`src/rtl/sram_bank_arbiter.sv`:
```
// sram_bank_arbiter: two-requester arbiter in front of N_SRAM banks of
// 32-bit synchronous SRAM. Each command goes through one ACCESS cycle, and
// reads add one RDRESP cycle in which the bank data is returned.
// Optional feature: define SRAM_ARB_ROUND_ROBIN_EN to make requesters take
// turns under contention. Without it, requester 0 has fixed priority.
module sram_bank_arbiter #(
    parameter int N_SRAM         = 2,
    parameter int SRAM_DEPTH     = 1024,
    parameter int INVERT_CE_EN   = 0,
    parameter int INVERT_BYTE_EN = 0
) (
    input  logic                   HCLK,
    input  logic                   HRESETn,
    input  logic                   req0,
    input  logic                   req1,
    input  logic                   wen0,
    input  logic                   wen1,
    input  logic [31:0]            addr0,
    input  logic [31:0]            addr1,
    input  logic [31:0]            wdata0,
    input  logic [31:0]            wdata1,
    input  logic [3:0]             be0,
    input  logic [3:0]             be1,
    output logic                   gnt0,
    output logic                   gnt1,
    output logic                   rvalid0,
    output logic                   rvalid1,
    output logic [31:0]            rdata0,
    output logic [31:0]            rdata1,
    output logic                   err0,
    output logic                   err1,
    output logic                   busy,
    output logic [N_SRAM-1:0]      sram_en,
    output logic                   wen,
    output logic [31:0]            ram_addr,
    output logic [31:0]            ram_wData,
    output logic [3:0]             byte_en,
    input  logic [N_SRAM-1:0][31:0] ram_rData
);

    localparam int AW = (SRAM_DEPTH > 1) ? $clog2(SRAM_DEPTH) : 1;
    localparam int BW = (N_SRAM > 1) ? $clog2(N_SRAM) : 1;

    typedef enum logic [1:0] {
        IDLE   = 2'd0,
        ACCESS = 2'd1,
        RDRESP = 2'd2
    } state_t;

    state_t state;

    // Registered command, captured on grant
    logic              cmd_wen;
    logic              cmd_owner;
    logic              cmd_oor;
    logic [BW-1:0]     cmd_bank;

    // Registered SRAM-side and response outputs (active-high internally)
    logic [N_SRAM-1:0] en_q;
    logic [3:0]        be_q;
    logic              wen_q;
    logic [31:0]       ram_addr_q;
    logic [31:0]       wdata_q;
    logic              rvalid0_q;
    logic              rvalid1_q;
    logic              err0_q;
    logic              err1_q;

    logic              can_grant;
    logic              grant0;
    logic              grant1;

    // Selected command from whichever requester wins this cycle
    logic              sel_wen;
    logic [31:0]       sel_addr;
    logic [31:0]       sel_wdata;
    logic [3:0]        sel_be;
    logic [31:0]       sel_upper;
    logic              sel_oor;
    logic [BW-1:0]     sel_bank;
    logic [AW-1:0]     sel_word;
    logic [N_SRAM-1:0] sel_en;
    logic [31:0]       resp_data;

`ifdef SRAM_ARB_ROUND_ROBIN_EN
    logic              rr_last;
`endif

    assign can_grant = HRESETn && ((state == IDLE) || (state == RDRESP));

`ifdef SRAM_ARB_ROUND_ROBIN_EN
    // Under contention, grant the requester that was not granted most recently
    always_comb begin
        grant0 = can_grant && req0 && (!req1 || rr_last);
        grant1 = can_grant && req1 && (!req0 || !rr_last);
    end
`else
    // Fixed priority: requester 0 always wins contention
    always_comb begin
        grant0 = can_grant && req0;
        grant1 = can_grant && req1 && !req0;
    end
`endif

    // Mux the winning command and decode its bank, word index and range check
    always_comb begin
        sel_wen   = grant1 ? wen1   : wen0;
        sel_addr  = grant1 ? addr1  : addr0;
        sel_wdata = grant1 ? wdata1 : wdata0;
        sel_be    = grant1 ? be1    : be0;
        sel_word  = sel_addr[2 +: AW];
        sel_bank  = sel_addr[2 + AW +: BW];
        sel_upper = sel_addr >> (2 + AW);
        sel_oor   = (sel_upper >= 32'(N_SRAM));
        sel_en    = '0;
        for (int b = 0; b < N_SRAM; b++) begin
            if (!sel_oor && (sel_bank == BW'(b))) begin
                sel_en[b] = 1'b1;
            end
        end
    end

    // FSM plus every registered output; strobes default low each cycle
    always_ff @(posedge HCLK) begin
        if (!HRESETn) begin
            state      <= IDLE;
            cmd_wen    <= 1'b0;
            cmd_owner  <= 1'b0;
            cmd_oor    <= 1'b0;
            cmd_bank   <= '0;
            en_q       <= '0;
            be_q       <= '0;
            wen_q      <= 1'b0;
            ram_addr_q <= '0;
            wdata_q    <= '0;
            rvalid0_q  <= 1'b0;
            rvalid1_q  <= 1'b0;
            err0_q     <= 1'b0;
            err1_q     <= 1'b0;
`ifdef SRAM_ARB_ROUND_ROBIN_EN
            rr_last    <= 1'b1;
`endif
        end else begin
            en_q      <= '0;
            be_q      <= '0;
            wen_q     <= 1'b0;
            rvalid0_q <= 1'b0;
            rvalid1_q <= 1'b0;
            err0_q    <= 1'b0;
            err1_q    <= 1'b0;

            case (state)
                IDLE: begin
                    if (grant0 || grant1) begin
                        state <= ACCESS;
                    end
                end
                ACCESS: begin
                    if (cmd_wen) begin
                        state <= IDLE;
                    end else begin
                        state     <= RDRESP;
                        rvalid0_q <= !cmd_owner;
                        rvalid1_q <= cmd_owner;
                    end
                end
                RDRESP: begin
                    if (grant0 || grant1) begin
                        state <= ACCESS;
                    end else begin
                        state <= IDLE;
                    end
                end
                default: begin
                    state <= IDLE;
                end
            endcase

            if (grant0 || grant1) begin
                cmd_wen    <= sel_wen;
                cmd_owner  <= grant1;
                cmd_oor    <= sel_oor;
                cmd_bank   <= sel_bank;
                en_q       <= sel_en;
                be_q       <= sel_be;
                wen_q      <= sel_wen && !sel_oor;
                ram_addr_q <= 32'(sel_word);
                wdata_q    <= sel_wdata;
                err0_q     <= grant0 && sel_oor;
                err1_q     <= grant1 && sel_oor;
`ifdef SRAM_ARB_ROUND_ROBIN_EN
                rr_last    <= grant1;
`endif
            end
        end
    end

    // Out-of-range reads return a recognisable poison word instead of bank data
    assign resp_data = cmd_oor ? 32'hBAD1BAD1 : ram_rData[cmd_bank];

    assign gnt0      = grant0;
    assign gnt1      = grant1;
    assign rvalid0   = rvalid0_q;
    assign rvalid1   = rvalid1_q;
    assign rdata0    = rvalid0_q ? resp_data : 32'h0;
    assign rdata1    = rvalid1_q ? resp_data : 32'h0;
    assign err0      = err0_q;
    assign err1      = err1_q;
    assign busy      = (state != IDLE);
    assign sram_en   = (INVERT_CE_EN != 0) ? ~en_q : en_q;
    assign byte_en   = (INVERT_BYTE_EN != 0) ? ~be_q : be_q;
    assign wen       = wen_q;
    assign ram_addr  = ram_addr_q;
    assign ram_wData = wdata_q;

endmodule

```
`config.mk`:
```
export PLATFORM = ihp-sg13g2
export DESIGN_NAME = sram_bank_arbiter
export DESIGN_NICKNAME = d
export VERILOG_FILES = /design/src/rtl/sram_bank_arbiter.sv
export SDC_FILE = /design/constraint.sdc
export NUM_CORES = 1
export LEC_CHECK = 0
export BUFFER_PORTS_ARGS = -buffer_cell sg13g2_buf_4
export CAP_MARGIN = 20
export CORE_MARGIN = 17
export CORE_UTILIZATION = 43
export DETAILED_ROUTE_END_ITERATION = 8
export PLACE_DENSITY = 0.87
export SYNTH_ARGS = -nofsm -noshare
export SYNTH_HDL_FRONTEND = slang
export SYNTH_SLANG_ARGS = --single-unit
```
`constraint.sdc`:
```
create_clock -name HCLK -period 1.45 [get_ports HCLK]
set_clock_uncertainty 0.1 [all_clocks]
set_input_delay 0.29 -clock HCLK [delete_from_list [all_inputs] [get_ports HCLK]]
set_output_delay 0.29 -clock HCLK [all_outputs]
set_load 0.05 [all_outputs]
```
; Word level (Yosys, flattened, before mapping)
; Cells that the tools add are included.
[word_totals]
ff_bits = 59
out_inout_bits = 142
[classes]
bitwise = 3
n_reduce_logical = 18
mux = 15
order_cmp = 2
n_eq_ne = 3
[ops]
columns = operator, count
row1 = two-way mux 32 bit, 7
row2 = ">= comparator 20 x 2 -> 1 bit, second input constant", 1
row3 = logical AND 1 bit, 9
row4 = case mux 2 bit (3 select lines), 1
row5 = two-way mux 1 bit, 4
row6 = two-way mux 2 bit, 2
row7 = two-way mux 4 bit, 1
row8 = zero test 1 bit, 3
row9 = inverter 1 bit, 3
row10 = OR reduction 3 bit, 1
row11 = "== test 2 x 1 -> 1 bit, second input constant", 1
row12 = "== test 2 bit, second input constant", 1
row13 = zero test 2 bit, 1
row14 = logical OR 1 bit, 2
row15 = "less-than comparator 1 x 2 -> 1 bit, second input constant", 1
row16 = "inequality test 2 x 1 -> 1 bit, second input constant", 1
row17 = AND reduction 2 bit, 1
row18 = nonzero test 2 bit, 1

; Depth between registers and ports, before layout
[depth]
ltp_word = 10
ltp_mapped = 10
ltp_nobuf = 6

; Least setup slack after synthesis
; OpenSTA, ideal clock, no wires.
[synth_path]
path_type = flip-flop to output port
start = register rvalid0_q, in the netlist rvalid0
end = output port rdata0[10]
stages_incl_launch_ff = 5
required_ns = 1.060
slack_ns = -0.002
path_buffers = 2
t_arrival_ns = 1.062
cell_sequence = dfrbpq_1 buf_1 nor2b_1 buf_1 and2_1
[synth_via]
elab_chain_cells = 1
[synth_rtl]
columns = item, line
row1 = start: declaration, 64  ; logic rvalid0_q;
row2 = start signal: assignment, 163  ; rvalid0_q <= !cmd_owner;
row3 = two-way mux 32 bit, 205  ; assign rdata0 = rvalid0_q ? resp_data : 32'h0;
row4 = end: declaration, 28  ; output logic [31:0] rdata0,
; Every way passes these cells.

; Worst setup path after layout
[layout_path]
start = register cmd_bank
end = output port rdata1[25]
[layout_via]
elab_chain_cells = 4
[layout_rtl]
columns = item, line
row1 = start: declaration, 56  ; logic [BW-1:0] cmd_bank;
row2 = start signal: assignment, 183  ; cmd_bank <= sel_bank;
row3 = two-way mux 32 bit (implied by the code) (2 in series), 199  ; assign resp_data = cmd_oor ? 32'hBAD1BAD1 : ram_rData[cmd_bank];
row4 = two-way mux 32 bit, 199
row5 = two-way mux 32 bit, 206  ; assign rdata1 = rvalid1_q ? resp_data : 32'h0;
row6 = end: declaration, 29  ; output logic [31:0] rdata1,
; Every way passes these cells. The select of a mux whose other input is x is not followed.

==> flow_summary.json <==
{
  "status": "finished with violations",
  "violations": "fanout limit, setup timing",
  "path_delay_family": "buffers and inverters",
  "fillCellCount": 538,
  "cp.buffers_inverters": 3,
  "num_rows": 33,
  "cp.arrival_ns": 1.20,
  "synth_xor_xnor_area_share_pct": 0,
  "fmax_mhz": 630,
  "final_nets": 1100,
  "via_per_inst": 5.19,
  "gp_congestion": 0.605,
  "cts_tree": "built",
  "path_class": "reg2out",
  "antenna_found_initial": 0,
  "internal_power_w": 0.00383,
  "min-delay-start": "be1[0]",
  "setup_slack_ns": -0.138,
  "final_cells": 897,
  "syn_avg_cell_area_um2": 15.6,
  "finalCriticalPeriod_ns": 1.59,
  "numPortBuffers": 321,
  "multi_input_area_um2": 3820,
  "grt_max_degree": 17,
  "critPathMaxStageDelay_ns": 0.21,
  "yosysWarnings": 1,
  "post-route-period-util_pct": 110,
  "start_util_pct": 44.8,
  "seq_area_um2": 2900,
  "clkPwrFrac_pct": 26.2,
  "peakVddDrop_v": 0.00724,
  "ctsRootBufferMaster": "buf_4",
  "critical_path_required_ns": 1.06,
  "die_y_um": 164,
  "p_sw_w": 0.00116,
  "final_common_cell": "buf_4",
  "r2r_start": "state[0]",
  "yosys_register_bits": 59,
  "startpoint": "cmd_bank",
  "yosys.area.top_type_share_pct": 40.1,
  "synth_top_area_cell": "dfrbpq_1",
  "placed_area_um2": 12300,
  "synth_seq_area_share_pct": 40.1,
  "top_layer_used": "Metal5",
  "setup_tns_ns": -3.74,
  "io-pin-count": 348,
  "dp_hpwl_um": 21800,
  "cp_slowest_cell": "dfrbpq_2",
  "dp.cells": 860,
  "synth_cells": 463,
  "leakage_nw": 328,
  "synthMuxAreaShare_pct": 18.6,
  "drive_gt1_share_pct": 48.4,
  "worst_pin_slew_ns": 0.246,
  "wl_metal3_um": 12600,
  "clk_pin_slew_ns": 0.03,
  "routed_wirelength_um": 28600,
  "swShare_pct": 23.2,
  "synth_compound_area_share_pct": 7.70,
  "hold_violations": 0,
  "synth-simple-area-share_pct": 24.3,
  "cts-buffers-inserted": 17,
  "area_growth_pct": 90.6,
  "grt_pass1_wl_um": 38200,
  "wl_metal4_um": 1090,
  "drv_fanout": 1,
  "cts_max_path_buffers": 2,
  "tap_cells": 0,
  "drv_slew": 0,
  "rsz0062_at_grt": "yes",
  "drt-initial-drc-count": 362,
  "pwr_density_cell_nw_per_um2": 363,
  "grt.overflow.total": 0,
  "die_area_um2": 26700,
  "core_area_um2": 16100,
  "synth_comb_area_leader": "simple AND/OR/NAND/NOR gates",
  "vias": 4655,
  "hold_ws_ns": 0.0260,
  "setup_viol": 62,
  "slew_headroom_pct": 90.2,
  "yosysUniqueCellTypes": 31,
  "syn-cell-area_um2": 7210,
  "cp_max_fo": 8,
  "layout_common_cells": "buf_4, buf_8, mux2_1",
  "antenna_cells": 0,
  "insertion_delay_ns": 0.33,
  "cpMostUsedCell": "buf_8",
  "fin_util_pct": 85.4,
  "drc_errors": 0,
  "grt.total_usage_pct": 13.1,
  "maxCapViolations": 0,
  "seq_power_share_pct": 47.2,
  "htreeDepth": 4,
  "startpoint_type": "register",
  "hp-class": "in2reg",
  "finish.instance_area_um2": 13700,
  "grt_pass1_vias": 4689,
  "path_cells": "buf_8 > buf_16 > mux2_1 > nor2_2 > nor2b_2 > buf_8",
  "end_kind": "output port",
  "netlist_top_cells_area": "dfrbpq_1, mux2_1, and2_1, a21oi_1, nor2_1",
  "drtPass1Iterations": 4,
  "wirelength_metal2_um": 14900,
  "clock_sinks": 59,
  "final_antenna_net_count": 0,
  "die_x_um": 164,
  "pwr-share-comb_pct": 26.6,
  "avgRoutedWirePerCell_um": 31.9
}
state kept, by name, indices dropped and copies added, names as in the netlist:
| signal | cells |
|---|---|
| rvalid1 | 1 |
| wen | 1 |
| cmd_oor | 1 |
| state | 2 |
| ram_wData | 32 |
| ram_addr | 10 |
| sram_en | 2 |
| cmd_bank | 1 |
| rvalid0 | 1 |
| cmd_owner | 1 |
| err1 | 1 |
| byte_en | 4 |
| err0 | 1 |
| cmd_wen | 1 |
kinds of logic (layout without fill, tap and decap cells):
kind of cell,after synthesis,in the layout
buffers and inverters,67,422
AND/OR/NAND/NOR,201,201
AO/OA/AOI/OAI,60,60
other,2,81
multiplexers,74,74
flip-flops,59,59
routing by layer:
layer   vias to the layer above  GRT usage, %
Metal5                        -             0
Metal4                        4         0.802
Metal3                      173          20.3
Metal2                     2143          32.9
Metal1                     2335             -
area by class of cell:
cell class	count	share of cell area (%)
Multi-Input combinational cell	335	27.8
Tie cell	81	4.28
Timing Repair Buffer	389	43.2
Inverter	11	0.541
Clock inverter	5	0.198
Clock buffer	17	2.85
Sequential cell	59	21.1
worst register-to-register path: cells and delay by family, from the launching register on:
family                 cells  stage delay [ns]
AO/OA/AOI/OAI              1             0.11
buffers and inverters      4             0.42
flip-flops                 1             0.19
multiplexers               1             0.19
AND/OR/NAND/NOR            3             0.22
stage by stage:
step                worst slack (ns)  total power, W
global placement             -0.0434         0.00350
global route                  -0.187         0.00515
finish                        -0.138         0.00499
floorplan                   -0.00157         0.00299
CTS                          -0.0520         0.00491
detailed placement            -0.102         0.00353
Yosys cell counts, drive strengths merged:
cell    number
nor4        10
nand2        2
a21o         1
a221oi       1
dfrbpq      59
tielo        1
nor2b       40
nand3        2
and3         1
nor3         2
tiehi        1
nand2b       1
or2          1
and4         1
or3          1
and2        76
o21ai        7
buf         56
mux2        74
inv         11
nor2        64
a21oi       51
what timing repair did:
item | 4_1_cts | 5_1_grt
setup buffers | 3 | 10
gates resized for setup | 84 | 58
pin swaps | 7 | 6
hold buffers | 0 | 2
setup endpoints to repair | 65 | 65
endpoints found under the hold margin | 0 | 2
worst paths after layout:
check             slack, ns  depth (start not counted)     endpoint
setup / recovery      -0.14                          6   rdata1[25]
hold / removal         0.03                          3   byte_en[0]
setup reg to reg       0.10                          9  ram_addr[0]
hold reg to reg        0.16                          1      rvalid0
power by group through the flow:
stage	clock, W	sequential [W]	combinational [W]
3_3_place_gp	0	0.00237	0.00114
2_1_floorplan	0	0.00248	0.000511
6_report	0.00131	0.00235	0.00133
4_1_cts	0.00133	0.00235	0.00123
3_5_place_dp	0	0.00237	0.00116
5_1_grt	0.00140	0.00236	0.00139
Note: power is estimated with default switching activity, not from simulation.
